This run uses the IHP SG13G2 PDK with a modified .lib file. The gates' delay, capacitance and power values were changed, so the results differ from those of the original IHP SG13G2. The other PDK files (.lef, .gds, wire RC) are unchanged.

## src/rtl/pmux_pkg.sv

```systemverilog
// pmux_pkg: shared helpers for the pipelined mux tree.
package pmux_pkg;

    // Number of 4:1 levels needed to cover w select bits.
    function automatic int clog4(input int w);
        return (w + 1) / 2;
    endfunction

    function automatic bit pmux_legal(input int sel_w, input int levels);
        return sel_w >= 1 && levels == clog4(sel_w);
    endfunction

endpackage

```

## src/rtl/mux4_node.sv

```systemverilog
// mux4_node: combinational 4:1 word mux, one node of the tree.
module mux4_node
    import pmux_pkg::*;
#(
    parameter int DATA_W = 8
) (
    input  logic [4*DATA_W-1:0] in_data,
    input  logic [1:0]          in_sel,
    output logic [DATA_W-1:0]   out_data
);

    assign out_data = in_data[in_sel*DATA_W +: DATA_W];

endmodule

```

## src/rtl/pipelined_mux_tree.sv

```systemverilog
// pipelined_mux_tree: N:1 word mux built from 4:1 nodes, registered after every level,
// with a valid/ready handshake that stalls the whole pipe.
module pipelined_mux_tree
    import pmux_pkg::*;
#(
    parameter int DATA_W = 8,
    parameter int SEL_W  = 4
) (
    input  logic                         clk,
    input  logic                         rst,
    input  logic [(2**SEL_W)*DATA_W-1:0] in_data,
    input  logic [SEL_W-1:0]             in_sel,
    input  logic                         in_valid,
    output logic                         in_ready,
    output logic [DATA_W-1:0]            out_data,
    output logic [SEL_W-1:0]             out_sel,
    output logic                         out_valid,
    input  logic                         out_ready
);

    localparam int N      = 2**SEL_W;
    localparam int LEVELS = clog4(SEL_W);
    localparam int NP     = 4**LEVELS;

    // Word offset of level k inside the flat stage-data register.
    function automatic int word_off(input int k);
        int s = 0;
        for (int i = 0; i < k; i++) s += NP >> (2*i + 2);
        return s;
    endfunction

    localparam int TOTW = word_off(LEVELS);

    logic [TOTW*DATA_W-1:0] r_data;
    logic [TOTW*DATA_W-1:0] w_nxt;
    logic [LEVELS-1:0]      r_valid;
    logic [LEVELS-1:0]      w_vnxt;
    logic [SEL_W-1:0]       r_sel  [LEVELS];
    logic [SEL_W-1:0]       w_snxt [LEVELS];
    logic [NP*DATA_W-1:0]   w_pad;
    logic                   w_stall;

    if (!pmux_legal(SEL_W, LEVELS) || DATA_W < 1) begin : g_bad
        $error("pipelined_mux_tree: illegal SEL_W/DATA_W");
    end

    // Odd SEL_W: zero words pad the tree to a power of 4; the 0 upper sel bit never reaches them.
    if (NP == N) begin : g_nopad
        assign w_pad = in_data;
    end else begin : g_pad
        assign w_pad = {{((NP - N)*DATA_W){1'b0}}, in_data};
    end

    for (genvar k = 0; k < LEVELS; k++) begin : g_lvl
        localparam int WK  = NP >> (2*k + 2);
        localparam int OFF = word_off(k);
        logic [4*WK*DATA_W-1:0] w_lin;
        logic [1:0]             w_pair;
        if (k == 0) begin : g_first
            assign w_lin     = w_pad;
            assign w_vnxt[0] = in_valid;
            assign w_snxt[0] = in_sel;
        end else begin : g_next
            assign w_lin     = r_data[word_off(k-1)*DATA_W +: 4*WK*DATA_W];
            assign w_vnxt[k] = r_valid[k-1];
            assign w_snxt[k] = r_sel[k-1];
        end
        if (2*k + 1 < SEL_W) begin : g_pair2
            assign w_pair = w_snxt[k][2*k+1:2*k];
        end else begin : g_pair1
            assign w_pair = {1'b0, w_snxt[k][2*k]};
        end
        for (genvar j = 0; j < WK; j++) begin : g_node
            mux4_node #(.DATA_W(DATA_W)) u_node (
                .in_data  (w_lin[j*4*DATA_W +: 4*DATA_W]),
                .in_sel   (w_pair),
                .out_data (w_nxt[(OFF + j)*DATA_W +: DATA_W])
            );
        end
    end

    assign out_valid = r_valid[LEVELS-1];
    assign out_data  = r_data[TOTW*DATA_W-1 -: DATA_W];
    assign out_sel   = r_sel[LEVELS-1];
    assign w_stall   = out_valid & ~out_ready;
    assign in_ready  = ~w_stall;

    always_ff @(posedge clk or posedge rst) begin
        if (rst) begin
            r_data  <= '0;
            r_valid <= '0;
            r_sel   <= '{default: '0};
        end else if (!w_stall) begin
            r_data  <= w_nxt;
            r_valid <= w_vnxt;
            r_sel   <= w_snxt;
        end
    end

endmodule

```

## config.mk

```make
export PLATFORM = ihp-sg13g2
export DESIGN_NAME = pipelined_mux_tree
export DESIGN_NICKNAME = d
export VERILOG_FILES = /design/src/rtl/pmux_pkg.sv /design/src/rtl/mux4_node.sv /design/src/rtl/pipelined_mux_tree.sv
export SDC_FILE = /design/constraint.sdc
export NUM_CORES = 1
export LEC_CHECK = 0
export BUFFER_PORTS_ARGS = -buffer_cell sg13g2_buf_2
export CAP_MARGIN = 10
export CORE_UTILIZATION = 44
export DETAILED_ROUTE_END_ITERATION = 6
export LIB_FILES = /design/modified/sg13g2_stdcell_typ_1p20V_25C.lib
export PLACE_DENSITY = 0.85
export SLEW_MARGIN = 20
export SYNTH_ARGS = -nofsm -noshare
export SYNTH_HDL_FRONTEND = slang
export SYNTH_SLANG_ARGS = --single-unit
export TNS_END_PERCENT = 100
```

## constraint.sdc

```tcl
create_clock -name clk -period 0.9 [get_ports clk]
set_input_delay 0.135 -clock clk [delete_from_list [all_inputs] [get_ports clk]]
set_output_delay 0.135 -clock clk [all_outputs]
set_load 0.05 [all_outputs]
```

## ihp-sg13g2_excerpts/config.mk

```make
# From ihp-sg13g2/config.mk (excerpt)
# A value set with ?= is a default, which the design's own settings replace.
export DONT_USE_CELLS += \
sg13g2_lgcp_1 \
sg13g2_sighold \
sg13g2_slgcp_1 \
sg13g2_dfrbp_2
export CORE_MARGIN ?= 17.5
export PLACE_DENSITY ?= 0.65
export MIN_ROUTING_LAYER    ?= Metal2
export MAX_ROUTING_LAYER    ?= Metal5
```

## ihp-sg13g2_excerpts/tech.lef

```lef
# From ihp-sg13g2/lef/sg13g2_tech.lef (excerpt)
LAYER Metal1
  TYPE ROUTING ;
  DIRECTION HORIZONTAL ;
  PITCH 0.42 ;
  WIDTH 0.16 ;
END Metal1
LAYER Metal2
  TYPE ROUTING ;
  DIRECTION VERTICAL ;
  PITCH 0.48 ;
  WIDTH 0.20 ;
END Metal2
LAYER Metal3
  TYPE ROUTING ;
  DIRECTION HORIZONTAL ;
  PITCH 0.42 ;
  WIDTH 0.20 ;
END Metal3
LAYER Metal4
  TYPE ROUTING ;
  DIRECTION VERTICAL ;
  PITCH 0.48 ;
  WIDTH 0.20 ;
END Metal4
LAYER Metal5
  TYPE ROUTING ;
  DIRECTION HORIZONTAL ;
  PITCH 0.42 ;
  WIDTH 0.20 ;
END Metal5
# From ihp-sg13g2/lef/sg13g2_stdcell.lef (excerpt)
SITE CoreSite
  CLASS CORE ;
  SIZE 0.48 BY 3.78 ;
END CoreSite
```

## ihp-sg13g2_excerpts/setRC.tcl

```tcl
# From ihp-sg13g2/setRC.tcl (excerpt)
# kohm/um and pF/um, for estimates until the routed wires are extracted.
set_layer_rc -layer Metal2 -resistance 2.53519E-03 -capacitance 1.69121E-04
set_layer_rc -layer Metal3 -resistance 1.54329E-03 -capacitance 1.82832E-04
set_layer_rc -layer Metal4 -resistance 6.31424E-04 -capacitance 1.66454E-04
set_layer_rc -layer Metal5 -resistance 6.84051E-04 -capacitance 8.57431E-05
set_wire_rc -signal -resistance 2.07259E-03 -capacitance 1.73072E-04
set_wire_rc -clock -resistance 2.48603E-03 -capacitance 1.44812E-04
```

## ihp-sg13g2_excerpts/modified/cells.lib

```liberty
/* modified .lib (not the original values) */
/* An excerpt, not the whole library; the values are the modified ones that the flow read. It holds,
   for a selection of cell families, the type with the most total area after synthesis of the first
   run. It also covers part of the worst setup path after synthesis of the first run. Some of that
   path's arcs have their delay table, with only the index points near the path's slews and loads.
   Where several tables fit an arc's edges, the slowest sets its delay; tables that set no delay on
   this path are left out. Further tables are examples, with their first few index points only.
   Everything else is left out. */
/* /design/modified/sg13g2_stdcell_typ_1p20V_25C.lib (modified) */
library (sg13g2_stdcell_typ_1p20V_25C) {
  delay_model : table_lookup;
  capacitive_load_unit (1,pf);
  leakage_power_unit : "1pW";
  time_unit : "1ns";
  voltage_unit : "1V";
  nom_voltage : 1.2;
  power_lut_template (POWER_7x7ds1) {
    variable_1 : input_transition_time;
    variable_2 : total_output_net_capacitance;
  }
  lu_table_template (TIMING_DELAY_7x7ds1) {
    variable_1 : input_net_transition;
    variable_2 : total_output_net_capacitance;
  }
  power_lut_template (passive_POWER_7x1ds1) {
    variable_1 : input_transition_time;
  }
  cell (sg13g2_buf_16) {
    area : 45.36;
    cell_leakage_power : 914.357;
    pin (X) {
      direction : "output";
      function : "A";
      max_capacitance : 4.8;
      internal_power () {
        related_pin : "A";
        rise_power (POWER_7x7ds1) {
          index_1 ("0.0186, 0.0966, 0.174");
          index_2 ("0.001, 0.3744");
          values ( \
            "0.0754449, 0.0839577", \
            "0.0742586, 0.0801672", \
            "0.0754671, 0.0788723" \
          );
        }
      }
    }
    pin (A) {
      direction : "input";
      capacitance : 0.0201189;
      rise_capacitance : 0.0204562;
      fall_capacitance : 0.0197815;
    }
  }
  cell (sg13g2_buf_8) {
    area : 23.5872;
    pin (X) {
      direction : "output";
      function : "A";
      max_capacitance : 2.4;
      timing () {
        related_pin : "A";
        timing_sense : positive_unate;
        timing_type : combinational;
        cell_fall (TIMING_DELAY_7x7ds1) {
          index_1 ("0.0186, 0.0966, 0.174");
          index_2 ("0.001, 0.1872");
          values ( \
            "0.0693449, 0.141442", \
            "0.110218, 0.183646", \
            "0.137431, 0.213239" \
          );
        }
      }
    }
    pin (A) {
      direction : "input";
      capacitance : 0.0101076;
      rise_capacitance : 0.0102764;
      fall_capacitance : 0.00993881;
    }
  }
  cell (sg13g2_dfrbpq_1) {
    area : 48.9888;
    cell_leakage_power : 449.254;
    pin (Q) {
      direction : "output";
      function : "IQ";
      max_capacitance : 0.3;
      timing () {
        related_pin : "CLK";
        timing_sense : non_unate;
        timing_type : rising_edge;
        cell_rise (TIMING_DELAY_7x7ds1) {
          index_1 ("0.0186, 0.0966, 0.174");
          index_2 ("0.0234, 0.039, 0.0648, 0.108");
          values ( \
            "0.141796, 0.169518, 0.215515, 0.292022", \
            "0.166209, 0.194006, 0.239773, 0.316331", \
            "0.18256, 0.210349, 0.25611, 0.332644" \
          );
        }
      }
    }
    pin (CLK) {
      direction : "input";
      capacitance : 0.00216035;
      rise_capacitance : 0.00231609;
      fall_capacitance : 0.00197865;
      internal_power () {
        rise_power (passive_POWER_7x1ds1) {
          index_1 ("0.0186, 0.0966");
          values ( \
            "0.0086165, 0.00831519" \
          );
        }
      }
    }
    pin (D) {
      direction : "input";
      capacitance : 0.0011073;
      rise_capacitance : 0.00109943;
      fall_capacitance : 0.00111518;
    }
    pin (RESET_B) {
      direction : "input";
      capacitance : 0.00396759;
      rise_capacitance : 0.00397534;
      fall_capacitance : 0.00396114;
    }
    ff (IQ,IQN) {
      clear : "RESET_B'";
      clocked_on : "CLK";
      next_state : "D";
    }
  }
  cell (sg13g2_inv_1) {
    area : 5.4432;
    cell_leakage_power : 54.8128;
    pin (Y) {
      direction : "output";
      function : "!(A)";
      max_capacitance : 0.3;
      timing () {
        related_pin : "A";
        timing_sense : negative_unate;
        timing_type : combinational;
        cell_rise (TIMING_DELAY_7x7ds1) {
          index_1 ("0.0186, 0.0966");
          index_2 ("0.001, 0.0234");
          values ( \
            "0.0199478, 0.08235", \
            "0.0386384, 0.123558" \
          );
        }
      }
    }
    pin (A) {
      direction : "input";
      capacitance : 0.00272408;
      rise_capacitance : 0.00277324;
      fall_capacitance : 0.00267492;
    }
  }
  cell (sg13g2_mux2_1) {
    area : 18.144;
    pin (X) {
      direction : "output";
      function : "(!S*A0)+(S*A1)";
      max_capacitance : 0.3;
      timing () {
        related_pin : "S";
        timing_sense : negative_unate;
        timing_type : combinational;
        when : "(A0 * !A1)";
        cell_rise (TIMING_DELAY_7x7ds1) {
          index_1 ("0.0186, 0.0966");
          index_2 ("0.001, 0.0234");
          values ( \
            "0.0924496, 0.147843", \
            "0.11909, 0.174567" \
          );
        }
      }
    }
    pin (A0) {
      direction : "input";
      capacitance : 0.00264152;
      rise_capacitance : 0.00268186;
      fall_capacitance : 0.00260118;
    }
    pin (A1) {
      direction : "input";
      capacitance : 0.00274038;
      rise_capacitance : 0.00278056;
      fall_capacitance : 0.0027002;
    }
    pin (S) {
      direction : "input";
      capacitance : 0.00479779;
      rise_capacitance : 0.00484176;
      fall_capacitance : 0.00475383;
    }
  }
  cell (sg13g2_mux4_1) {
    area : 38.1024;
    cell_leakage_power : 455.675;
    pin (X) {
      direction : "output";
      function : "(A0*(!S0*!S1))+(A1*(S0*!S1))+(A2*(!S0*S1))+(A3*(S0*S1))";
      max_capacitance : 0.3;
      internal_power () {
        related_pin : "S1";
        rise_power (POWER_7x7ds1) {
          index_1 ("0.0186, 0.0966");
          index_2 ("0.001, 0.0234");
          values ( \
            "0.00602354, 0.00626589", \
            "0.00626119, 0.00655474" \
          );
        }
      }
    }
    pin (A0) {
      direction : "input";
      capacitance : 0.00264328;
      rise_capacitance : 0.00268459;
      fall_capacitance : 0.00260197;
    }
    pin (A1) {
      direction : "input";
      capacitance : 0.00262175;
      rise_capacitance : 0.00266052;
      fall_capacitance : 0.00258299;
    }
    pin (A2) {
      direction : "input";
      capacitance : 0.002642;
      rise_capacitance : 0.00268166;
      fall_capacitance : 0.00260233;
    }
    pin (A3) {
      direction : "input";
      capacitance : 0.00270067;
      rise_capacitance : 0.00273922;
      fall_capacitance : 0.00266211;
    }
    pin (S0) {
      direction : "input";
      capacitance : 0.00783634;
      rise_capacitance : 0.00933913;
      fall_capacitance : 0.00633355;
    }
    pin (S1) {
      direction : "input";
      capacitance : 0.00476715;
      rise_capacitance : 0.00481964;
      fall_capacitance : 0.00471466;
    }
  }
  cell (sg13g2_nand2b_1) {
    area : 9.072;
    cell_leakage_power : 115.756;
    pin (Y) {
      direction : "output";
      function : "!(!A_N*B)";
      max_capacitance : 0.3;
      timing () {
        related_pin : "B";
        timing_sense : negative_unate;
        timing_type : combinational;
        cell_fall (TIMING_DELAY_7x7ds1) {
          index_1 ("0.0966, 0.174");
          index_2 ("0.001, 0.0234");
          values ( \
            "0.0526054, 0.144451", \
            "0.0648663, 0.170995" \
          );
        }
      }
    }
    pin (A_N) {
      direction : "input";
      capacitance : 0.00197312;
      rise_capacitance : 0.00199945;
      fall_capacitance : 0.00194679;
    }
    pin (B) {
      direction : "input";
      capacitance : 0.00266233;
      rise_capacitance : 0.00276646;
      fall_capacitance : 0.0025582;
    }
  }
}
```

The following results are with the modified .lib, not the original.
# Word level (Yosys, flattened, before mapping)

Cells that the tools add are included.
W data, S select, Z words.

Bitwise gates (word level): 3
Shift-type cells: 5

Operator list:

| kind              | number |
|---|---|
| $shiftx A32 B6 Y8 | 5 |
| $not A1 Y1        | 2 |
| $and A1 B1 Y1     | 1 |

Output and inout bits: 14
Flip-flop bits (word level): 50

# Logic depth before layout (Yosys ltp)

Gate-level depths: netlist of the first run.

Depth after elaboration: 3
Gate-level depth with buffers: 4

# Cells and area by module

A second synthesis of the first run with hierarchy kept.

Cell total of the unflattened synthesis: 171
Area total of the unflattened synthesis: 5,528.5 µm²

By module, submodules not included:

| module             | times used | cells each | area an instance (µm²) |
|---|---|---|---|
| pipelined_mux_tree | 1          | 121        | 3,732.2 |
| mux4_node          | 5          | 10         | 359.3 |

# Worst setup path after synthesis of the first run

No wires, ideal clock.

Path kind: register to register
From: register r_valid[1]
To: register r_data[35]
Data arrival time: 0.626 ns
Buffers on the path: 2
Stages on the path, launching flop included: 5
Setup time: 0.074 ns
Slack: 0.200 ns
Required time: 0.826 ns
Path through: dfrbpq_1 nand2b_1 buf_8 buf_8 mux2_1

Word-level cells in the longest chain between the ends: 1

Ends and longest elaborated chain:

| what                     | RTL line                 | RTL |
|---|---|---|
| start: declaration       | pipelined_mux_tree.sv:36 | `logic [LEVELS-1:0] r_valid;` |
| start signal: assignment | pipelined_mux_tree.sv:95 | `r_valid <= w_vnxt;` |
| $and A1 B1 Y1            | pipelined_mux_tree.sv:85 | `assign w_stall = out_valid & ~out_ready;` |
| end signal: assignment   | pipelined_mux_tree.sv:94 | `r_data <= w_nxt;` |
| end: declaration         | pipelined_mux_tree.sv:34 | `logic [TOTW*DATA_W-1:0] r_data;` |

No other way between the ends.
A chain may end at the register's enable or synchronous reset.

# Worst setup path after layout of the first run

From: register r_valid[1]
To: output port in_ready

Word-level cells in the longest chain between the ends: 2

Ends and longest elaborated chain:

| what             | RTL line                 | RTL |
|---|---|---|
| $and A1 B1 Y1    | pipelined_mux_tree.sv:85 |  |
| $not A1 Y1       | pipelined_mux_tree.sv:86 | `assign in_ready = ~w_stall;` |
| end: declaration | pipelined_mux_tree.sv:14 | `output logic in_ready,` |

No other way between the ends.

# Cells and area after synthesis of the first run, for the excerpt's cell types

Cells by type:

| cell            | number | area (µm²) |
|---|---|---|
| dfrbpq_1        | 50     | 2,449.4 |
| mux4_1          | 40     | 1,524.1 |
| mux2_1          | 49     | 889.1 |
| buf_16          | 4      | 181.4 |
| buf_8           | 6      | 141.5 |
| nand2b_1        | 2      | 18.1 |
| inv_1           | 1      | 5.4 |
| other types (2) | 10     | 116.1 |
| total           | 162    | 5,325.3 |

# Slew, load and delay along the worst setup path after synthesis of the first run

No wires, ideal clock.

Path kind: register to register
Clock arrival at the launching flip-flop: 0.0000 ns

Arc by arc:

| cell     | pins     | edge in and out | slew at the input (ns) | fanout | output load (pF) | arc delay (ns) | output arrival (ns) |
|---|---|---|---|---|---|---|---|
| dfrbpq_1 | CLK -> Q | rise -> rise    | 0.0000                 | 2      | 0.0528           | 0.1882         | 0.1882 |
| nand2b_1 | B -> Y   | rise -> fall    | 0.1413                 | 1      | 0.0099           | 0.0996         | 0.2879 |
| buf_8    | A -> X   | fall -> fall    | 0.0709                 | 6      | 0.0544           | 0.1177         | 0.4056 |
| buf_8    | A -> X   | fall -> fall    | 0.0409                 | 10     | 0.0906           | 0.1159         | 0.5215 |
| mux2_1   | S -> X   | fall -> rise    | 0.0544                 | 1      | 0.0011           | 0.1049         | 0.6264 |

Data arrival time: 0.6264 ns
Required time: 0.8260 ns
Slack: 0.1996 ns

The following results are with the modified .lib, not the original.
==> results of run 1 <==
[power by group through the flow]
| stage | Clock (mW) | Sequential, mW | Combinational, mW |
|---|---|---|---|
| after floorplan | 0 | 3.08 | 0.779 |
| after CTS | 0.895 | 2.92 | 1.40 |
| after detailed placement | 0 | 2.94 | 1.40 |
| after global routing | 0.979 | 2.95 | 1.48 |
| after global placement | 0 | 2.94 | 1.36 |
| final | 0.878 | 2.91 | 1.40 |
[cells by family after synthesis]
family | count (synthesis)
multiplexers | 89
flip-flops | 50
AND/OR/NAND/NOR | 2
buffers and inverters | 21
[worst max-delay path, delay by kind of cell (launching register included)]
| kind | cells | cell delay [ns] |
|---|---|---|
| buf+inv | 2 | 0.21 |
| flops | 1 | 0.13 |
| simple gates | 1 | 0.06 |
[cell type report]
type / count / area share
flip-flops and latches: 50 / 0.355
clock buffers: 15 / 0.0253
inverters: 1 / 0.000789
multi-input cells: 91 / 0.353
repair buffers: 186 / 0.265
[layer usage]
layer   wire length (µm)  vias up  GRT usage
Metal1                 -     1088          -
Metal2              6640      882      0.198
Metal3              5100       32      0.115
Metal4               137        2          0
Metal5                 1        -          0
[worst paths after layout]
check	cells after the start	to	from	slack, ns
setup / recovery	3	in_ready	r_valid[1]	0.1
hold reg to reg	1	r_valid[1]	r_valid[0]	0.19
hold / removal	2	r_valid[0]	in_valid	0.03
min in group asynchronous	3	r_data[35]	rst	0.18
max in group asynchronous	5	r_data[30]	rst	0.35
setup reg to reg	3	r_data[37]	g_lvl[1].w_pair[0]	0.18
[cell usage in the layout (no fill, tap or decap)]
cell type and count:
buf_2 155, nand2b_1 1, dfrbpq_1 50, buf_1 22, inv_1 1, mux2_1 49
buf_4 14, nand2b_2 1, mux4_1 40, buf_8 10
[metrics by stage]
step / hold WS (ns) / total power, mW / area (µm²) / cells
finish: 0.0295 / 5.19 / 6900 / 343
global route: 0.00194 / 5.41 / 6900 / 343
CTS: 0.0177 / 5.22 / 6880 / 343
detailed placement: 0.182 / 4.34 / 6690 / 328
global placement: 0.180 / 4.30 / 6690 / 327
floorplan: 0.177 / 3.86 / 5330 / 162
[timing repair]
action	4_1_cts	5_1_grt
endpoints found under the setup margin	1	1
resized for setup	2	2
cloned	0	0
hold buffers	0	0
[registers in the layout (all words and copies together), names as in the netlist]
register	count
r_data	40
r_sel	2
g_lvl.w_pair	2
out_sel	4
r_valid	2
==> reports/results.env, run 1 <==
CLKTRANSATPATHREGS_NS=0.05
MUXSHAREOFSYNTHAREA=0.453
POWER_DENSITY_nW_PER_UM2=752
WORST_SLEW_MARGIN_REL=0.911
SEQ_POWER_SHARE=0.561
WORST-SLEW-PIN-TRANSITION_NS=0.223
YOSYSMOSTFREQUENTCELL='dfrbpq_1'
DIE-HEIGHT_UM=145
POST_SYNTH_INSTANCE_AREA_UM2=5330
PLACEMENTROWS=28
LAYOUT-AREA-OVERHEAD-VS-SYNTH_PCT=29.5
GRT_OVERFLOW=0
MAX_FANOUT_VIOLATION_COUNT=0
NETSWITCHINGFRACTION=0.238
CTS.REPAIR_TIMING.SETUP_BUFFER_COUNT=0
LAYOUT_CELL_SHARE_WITH_DRIVE_STRENGTH_BEYOND_1=0.525
SYNTH-WARNING-COUNT=1
YOSYS_REGISTER_BITS=50
CP-START-KIND='register'
CRITICAL-PATH-TOP-CELL-BY-COUNT='buf_8'
CLOCKBUFFERDEPTH=2
SYNTH_FLOP_CELL='dfrbpq_1'
SYNTH_COMPOUND_GATE_AREA_SHARE=0
CTS.SINKS=50
NETLIST-CELL-TYPE-COUNT=9
TAP_CELLS=0
HOLD_VIOLATIONS=0
SLOWEST_DELAY_NS=0.13
SETUP_VIOL=0
COMBINATIONALPOWERSHARE=0.270
WORST_IR_DROP_VDD_mV=5.11
CTS_MAX_LEVEL=3
PERIOD_SHARE=0.894
SYNTH_TOP_AREA_SHARE=0.460
FIN_UTIL=0.595
LAYOUT_MIN_CYCLE_TIME_NS=0.805
CLKLATENCYLATEPIN_NS=0.27
SYNTH.AREA.TOP_CELLS='dfrbpq_1 (46%), mux4_1 (29%), mux2_1 (17%)'
FINAL_CRITICAL_PATH_SETUP_SLACK_NS=0.0955
NET_COUNT_AFTER_SYNTHESIS=298
CTS_TREE='done'
CLK_ROOT_BUFFER_CELL='buf_4'
GRT_FIRST_PASS_WIRELENGTH_UM=17300
VIA_PER_INST=5.84
CRIT_PATH_TOP_DELAY_CELL='dfrbpq_1'
SYNTH_CELLS=162
ROUTABILITYCONGESTION=0.606
LKG_PWR_nW=289
FP.COREAREA_UM2=11600
GRT_USE_TOTAL=0.0757
SYNTH.YOSYS.SEQ_AREA_SHARE=0.460
POST_SYNTH_MOST_FREQUENT_CELLS='dfrbpq_1 (50), mux2_1 (49), mux4_1 (40)'
FLOORPLAN.INITIALDENSITY=0.460
SYNTH_COMB_AREA_LEADER='multiplexers'
FIRST_ITER_VIOLATIONS=99
TIMING.CRITICAL_PATH.CELLS='nand2b_2, buf_8, buf_8'
POST_SYNTH_AND_OR_NAND_NOR_AREA_FRACTION=0.00341
DETAILEDROUTE.FIRSTPASSITERATIONCOUNT=4
SYNTH_XOR_XNOR_AREA_SHARE=0
INSERTEDDIODECOUNT=0
TRITONCTS.NUM_BUFFERS=9
CELLINTERNALPOWER_mW=3.95
OUTCOME='complete, no violations'
NETS=475
DETAIL-ROUTE-ANTENNA-NETS=0
DETAILEDPLACE.WORSTSLACK_NS=0.0668
GRT_START_MAX_NET_PINS=9
SWITCHINGPOWER_mW=1.24
SYNTH_LARGEST_AREA_CELL='dfrbpq_1'
RSZ_0062_RAISED_AFTER_GLOBAL_ROUTING='false'
DETAILROUTE.VIA_COUNT=2004
INITIAL_ANTENNA_VIOLATION_COUNT=0
FIRST_GLOBAL_VIAS=2290
MULTIINPUTGATEAREA_UM2=2440
FINAL-SEQ-AREA_UM2=2450
WIRE_PER_INST_UM=34.7
SYNTH.AVG_CELL_AREA_UM2=32.9
TIMING.CRITICAL_PATH.REQUIRED_NS=0.76
SLEW_VIOLATIONS=0
PORT-BUFFER-COUNT=149
DP.FINAL_HPWL_UM=10300
CP_MAX_FO=8
WORST-ENDPOINT-ARRIVAL_NS=0.67
ACHIEVABLE-FREQUENCY_MHz=1240
OVERALL_DIE_AREA_UM2=21000
DETAIL_ROUTE.WIRELENGTH_UM=11900
CLASS_OF_THE_TIGHTEST_HOLD_OR_REMOVAL_CHECK='in2reg'
FIN_SETUP_TNS_NS=0
CLOCKPOWERSHARE=0.169
DRC_ERRORS=0
CP-END-KIND='primary output'
CRITPATHKIND='reg2out'
IOPINCOUNT=150
CLK_SKEW_NS=0.00482
TIMING.MAX_CAP.VIOLATIONS=0
FILLERS=554
DIE_W_UM=145
No activity file was read; power rests on OpenSTA's default activity.
==> inputs of run 2 (changes only) <==
CORE_UTILIZATION = 49   (was 44)
PLACE_DENSITY = 0.89   (was 0.85)
clock period = 0.8 ns   (was 0.9 ns; I/O delays follow)
The following results are with the modified .lib, not the original.
==> run 2 against run 1 <==
  * Wire length is 3.0% higher
  * Clock skew is 0.0011 ns higher
  * Worst hold slack better by 0.051 ns
  * First-iteration DRC count is 28% higher
  * Critical path type unchanged
  * Critical path depth stayed put
  * Sequential power is 12% higher
==> reports/results.env, run 2 (synthesis results as in run 1) <==
OUTCOME='complete, no violations'
CP-START-KIND='register'
R2R_SETUP_SLACK_NS=0.05
RSZ_0062_RAISED_AFTER_GLOBAL_ROUTING='true'
CLOCKBUFFERDEPTH=2
LAYOUT-AREA-OVERHEAD-VS-SYNTH_PCT=32.3
TIMING.MAX_CAP.VIOLATIONS=0
TAP_CELLS=0
LAYOUT.CELLS.MOST_COMMON='buf_2'
PORT-BUFFER-COUNT=149
TOTAL_POWER_mW=5.90
HOLD_VIOLATIONS=0
PLACEDINSTANCEAREA_UM2=6730
DRC_ERRORS=0
CLKTRANSATPATHREGS_NS=0.05
VIA_PER_INST=5.92
DIE_W_UM=139
CELLINTERNALPOWER_mW=4.49
CTS.SINKS=50
GRT_FIRST_PASS_WIRELENGTH_UM=17800
DR_WL_METAL4_UM=288
ROUTED_WL_METAL3_UM=4640
CLK_SKEW_NS=0.00594
WORST_SLEW_MARGIN_REL=0.919
TIMING.CRITICAL_PATH.CELLS='nand2b_2, buf_8, buf_16'
LAYOUT_MIN_CYCLE_TIME_NS=0.752
SLOWEST_DELAY_NS=0.12
SWITCHINGPOWER_mW=1.41
CTS_MAX_LEVEL=3
CLK_ROOT_BUFFER_CELL='buf_4'
DETAILROUTE.VIA_COUNT=2060
GRT_USE_TOTAL=0.0861
CRIT_PATH_TOP_DELAY_CELL='dfrbpq_2'
NETS=480
TIMING.CRITICAL_PATH.REQUIRED_NS=0.68
POWER_DENSITY_nW_PER_UM2=838
FIRST_GLOBAL_VIAS=2293
FINAL_CRITICAL_PATH_SETUP_SLACK_NS=0.0476
PLACEDCELLCOUNT=327
PLACEMENTROWS=27
DP.FINAL_HPWL_UM=10500
IOPINCOUNT=150
FLOORPLAN.INITIALDENSITY=0.503
CRIT_FAMILY='buffers and inverters'
ROUTED_LENGTH_ON_METAL2_UM=7310
REGISTERS.TOP_BY_FF_COUNT='r_data'
SLEW_VIOLATIONS=0
COMBINATIONALPOWERSHARE=0.277
ACHIEVABLE-FREQUENCY_MHz=1330
DETAILEDPLACE.WORSTSLACK_NS=-0.0506
LARGEST_REG_FLOPS=40
FIRST_ITER_VIOLATIONS=127
LKG_PWR_nW=233
INITIAL_ANTENNA_VIOLATION_COUNT=0
FP.COREAREA_UM2=10600
LAYOUTNONFILLERINSTCOUNT=348
WORST-SLEW-PIN-TRANSITION_NS=0.204
MAX_FANOUT_VIOLATION_COUNT=0
CP_MAX_FO=2
NETSWITCHINGFRACTION=0.239
LAYOUT_COMMON_CELLS='buf_2 (152), mux2_1 (49), dfrbpq_1 (49)'
CRITPATHKIND='reg2out'
POST-ROUTE-CELL-AREA_UM2=7040
CLOCKPOWERSHARE=0.170
GRT_START_MAX_NET_PINS=9
TRITONCTS.NUM_BUFFERS=9
FILLERS=484
DIE-HEIGHT_UM=139
DETAIL_ROUTE.WIRELENGTH_UM=12200
PERIOD_SHARE=0.940
FIN_SETUP_TNS_NS=0
SEQ_POWER_SHARE=0.554
CP_NUM_BUF_INV=2
CP-END-KIND='primary output'
OVERALL_DIE_AREA_UM2=19400
DETAILEDROUTE.FIRSTPASSITERATIONCOUNT=4
SETUP_VIOL=0
CTS_TREE='done'
DETAIL-ROUTE-ANTENNA-NETS=0
ROUTABILITYCONGESTION=0.606
WORST_IR_DROP_VDD_mV=5.48
CLASS_OF_THE_TIGHTEST_HOLD_OR_REMOVAL_CHECK='in2async'
LAYOUT_CELL_SHARE_WITH_DRIVE_STRENGTH_BEYOND_1=0.529
WORST-ENDPOINT-ARRIVAL_NS=0.63
WIRE_PER_INST_UM=35.2
INSERTEDDIODECOUNT=0
CLKLATENCYLATEPIN_NS=0.27
GRT_OVERFLOW=0
[run 2: cell types whose count changed in the layout (fill, tap and decap cells not counted), moves of 2 or more]
cell           delta
buf_2             -3
dlygate4sd3_1     +3
buf_4             +2
buf_8             +2
[run 2: area by class of cell]
cell class | count | area [µm²] | area share
flip-flops and latches | 50 | 2450 | 0.348
multi-input cells | 91 | 2440 | 0.346
repair buffers | 191 | 1970 | 0.280
clock buffers | 15 | 174 | 0.0247
inverters | 1 | 7.26 | 0.00103
[run 2: power groups by stage]
stage | Clock, mW | Combinational [mW] | Sequential, mW
after CTS | 1.03 | 1.63 | 3.27
after global routing | 1.12 | 1.73 | 3.32
after floorplan | 0 | 0.877 | 3.46
final | 1.00 | 1.63 | 3.27
after global placement | 0 | 1.55 | 3.30
after detailed placement | 0 | 1.59 | 3.30
[run 2: through the flow]
stage | util | hold slack, ns
after global routing | 0.666 | 0.0621
after floorplan | - | 0.177
final | 0.666 | 0.0809
after global placement | 0.636 | 0.179
after detailed placement | 0.636 | 0.190
after CTS | 0.661 | 0.00132
[run 2: timing repair]
action / CTS / global route
setup endpoints to repair: 1 / 43
endpoints found under the hold margin: 1 / 2
hold buffers: 1 / 2
resized for setup: 6 / 3
setup buffers: 3 / 0
pin swaps: 0 / 0
[run 2: layer usage]
metal   share of wire  track usage
Metal4          0.024            0
Metal2           0.60        0.246
Metal3           0.38        0.115
Metal5        0.00016            0
[run 2: path summary, 6_finish.rpt]
kind                             start         end  depth (start not counted)
max                         r_valid[1]    in_ready                          3
min                                rst  r_data[33]                          2
max reg2reg                 r_valid[1]  r_data[18]                          5
min reg2reg                   r_sel[5]  out_sel[1]                          1
max in group asynchronous          rst  r_data[10]                          4
min in group clk           in_data[13]   r_data[5]                          3
[run 2: worst register-to-register path: stages (launching register included)]
cell and delay (ns):
dfrbpq_2 0.12, nand2b_2 0.04, buf_1 0.10, buf_4 0.13
buf_4 0.15, mux2_1 0.14
==> inputs of run 3 (changes only) <==
ABC_AREA = 1   (was not set)
CORE_UTILIZATION = 51   (was 49)
PLACE_DENSITY = 0.81   (was 0.89)
The following results are with the modified .lib, not the original.
==> run 3 against run 2 <==
  * Non-clock buffer count increased by 37
  * Synthesized cell count increased to 3.4 times the previous value
  * Worst setup slack improved by 0.0015 ns
  * Via count increased by 96%
  * First-iteration DRC count increased by 76%
  * Critical endpoint unchanged
  * Largest power group unchanged
==> reports/results.env, run 3 <==
CTS_TREE='done'
LAYOUT_MIN_CYCLE_TIME_NS=0.751
ROUTED_LENGTH_ON_METAL2_UM=9130
CTS_MAX_LEVEL=3
SYNTH_TOP_AREA_SHARE=0.359
DETAILROUTE.VIA_COUNT=4031
NET_COUNT_AFTER_SYNTHESIS=693
GRT_OVERFLOW=0
ACHIEVABLE-FREQUENCY_MHz=1330
CLKTRANSATPATHREGS_NS=0.05
LAYOUT-AREA-OVERHEAD-VS-SYNTH_PCT=24.7
SLOWEST_DELAY_NS=0.13
TOP_SIG_LAYER='Metal4'
RSZ_0062_RAISED_AFTER_GLOBAL_ROUTING='true'
PERIOD_SHARE=0.939
TIMING.CRITICAL_PATH.REQUIRED_NS=0.68
SYNTH_LARGEST_AREA_CELL='dfrbpq_1'
WIRE_PER_INST_UM=21.9
CP-END-KIND='primary output'
OUTCOME='complete, no violations'
GRT_USE_TOTAL=0.0980
FIN_SETUP_TNS_NS=0
CTS.SINKS=50
TIMING.MAX_CAP.VIOLATIONS=0
LAYOUT_COMMON_CELLS='buf_2 (171), a21oi_1 (128), inv_1 (85)'
FILLERS=744
INSERTEDDIODECOUNT=0
DETAIL-ROUTE-ANTENNA-NETS=0
FIRST_GLOBAL_VIAS=4091
SYNTH.AREA.TOP_CELLS='dfrbpq_1 (36%), a21oi_1 (17%), nand2_1 (8.5%)'
DIE-HEIGHT_UM=151
SYNTH.YOSYS.SEQ_AREA_SHARE=0.359
CP-START-KIND='register'
PLACEDINSTANCEAREA_UM2=8250
POST-ROUTE-CELL-AREA_UM2=8500
SYNTH.AVG_CELL_AREA_UM2=12.2
CLK_ROOT_BUFFER_CELL='buf_4'
DETAILEDROUTE.FIRSTPASSITERATIONCOUNT=4
SLEW_VIOLATIONS=0
TRITONCTS.NUM_BUFFERS=9
TAP_CELLS=0
CRITPATHKIND='reg2out'
LARGEST_REG_FLOPS=40
CLASS_OF_THE_TIGHTEST_HOLD_OR_REMOVAL_CHECK='in2reg'
OVERALL_DIE_AREA_UM2=22700
WORST-ENDPOINT-ARRIVAL_NS=0.63
MULTIINPUTGATEAREA_UM2=3210
SYNTH_FLOP_CELL='dfrbpq_1'
POST_SYNTH_INSTANCE_AREA_UM2=6820
MAX_FANOUT_VIOLATION_COUNT=0
PORT-BUFFER-COUNT=149
REGISTERS.TOP_BY_FF_COUNT='r_data'
VIA_PER_INST=5.30
CP_MAX_FO=4
LKG_PWR_nW=266
GRT_FIRST_PASS_WIRELENGTH_UM=25500
FINAL-SEQ-AREA_UM2=2450
DR_WL_METAL4_UM=532
INITIAL_ANTENNA_VIOLATION_COUNT=0
FLOORPLAN.INITIALDENSITY=0.522
WORST-SLEW-PIN-TRANSITION_NS=0.212
PLACEMENTROWS=30
POWER_DENSITY_nW_PER_UM2=692
CLOCKBUFFERDEPTH=2
CRIT_PATH_TOP_DELAY_CELL='dfrbpq_2'
ROUTABILITYCONGESTION=0.561
LAYOUT_CELL_SHARE_WITH_DRIVE_STRENGTH_BEYOND_1=0.291
DIE_W_UM=151
DRC_ERRORS=0
FP.COREAREA_UM2=13100
SYNTH_CELLS=557
YOSYS_REGISTER_BITS=50
SYNTH-WARNING-COUNT=1
NETS=892
CLK_SKEW_NS=0.00615
CLKLATENCYLATEPIN_NS=0.27
LAYOUT.CELLS.MOST_COMMON='buf_2'
IOPINCOUNT=150
SETUP_VIOL=0
ROUTED_WL_METAL3_UM=6950
WORST_SLEW_MARGIN_REL=0.915
HOLD_VIOLATIONS=0
NETLIST-CELL-TYPE-COUNT=18
YOSYSMOSTFREQUENTCELL='a21oi_1'
FIRST_ITER_VIOLATIONS=224
POST_SYNTH_MOST_FREQUENT_CELLS='a21oi_1 (128), inv_1 (86), nand2_1 (80)'
GRT_START_MAX_NET_PINS=9
WORST_IR_DROP_VDD_mV=9.36
DETAIL_ROUTE.WIRELENGTH_UM=16600
TIMING.CRITICAL_PATH.CELLS='nor2b_2, inv_4, buf_8'
DP.FINAL_HPWL_UM=14000
==> run 3: power breakdown <==
| group | internal (mW) | switching (mW) |
|---|---|---|
| Sequential | 2.99 | 0.171 |
| Clock | 0.511 | 0.506 |
| Combinational | 0.718 | 0.992 |
==> run 3: worst paths after layout <==
path,startpoint,to,slack [ns],cells past startpoint
min,in_data[11],r_data[3],0.06,4
max,r_valid[1],in_ready,0.05,3
max in group asynchronous,rst,r_data[18],0.39,4
max reg2reg,r_valid[1],r_data[0],0.05,7
min reg2reg,out_sel[1],out_sel[1],0.19,2
min in group asynchronous,rst,out_sel[1],0.12,2
==> run 3: layer usage <==
metal	global-route usage	vias up
Metal5	0	-
Metal2	0.256	1789
Metal1	-	2137
Metal3	0.147	105
Metal4	0.00122	0
==> run 3: final cells by class <==
cell class              instances  area share
flip-flops and latches         50       0.288
clock buffers                  15      0.0205
repair buffers                228       0.255
inverters                      88      0.0578
multi-input cells             379       0.378
==> run 3: logic make-up after synthesis <==
logic type,Yosys count,share of synthesized area
and+or+nand+nor,250,0.299
AOI/OAI and AO/OA,129,0.172
buffers and inverters,128,0.170
DFF,50,0.359
==> run 3: critical path, delay by kind of cell (launching register included) <==
kind	cells	cell delay, ns
AND/OR/NAND/NOR	1	0.10
buffers and inverters	2	0.15
flip-flops	1	0.13
==> run 3: timing repair <==
action                                  in CTS  in global routing
endpoints found under the hold margin        3                  0
gates cloned                                 0                  0
hold buffers                                 3                  0
setup buffers                                0                  1
endpoints found under the setup margin       1                  1
resized for setup                            1                  2
==> run 3: metrics by stage <==
stage | total power [mW] | hold WS, ns | setup WS, ns | utilization | cells
after global placement | 4.80 | 0.181 | 0.0436 | 0.632 | 741
after CTS | 5.90 | 0.0516 | 0.0148 | 0.649 | 759
final | 5.88 | 0.0626 | 0.0491 | 0.651 | 760
after global routing | 6.20 | 0.0466 | -0.00194 | 0.651 | 760
after detailed placement | 4.87 | 0.181 | 0.0108 | 0.632 | 741
after floorplan | 4.27 | 0.172 | 0.0928 | - | 557
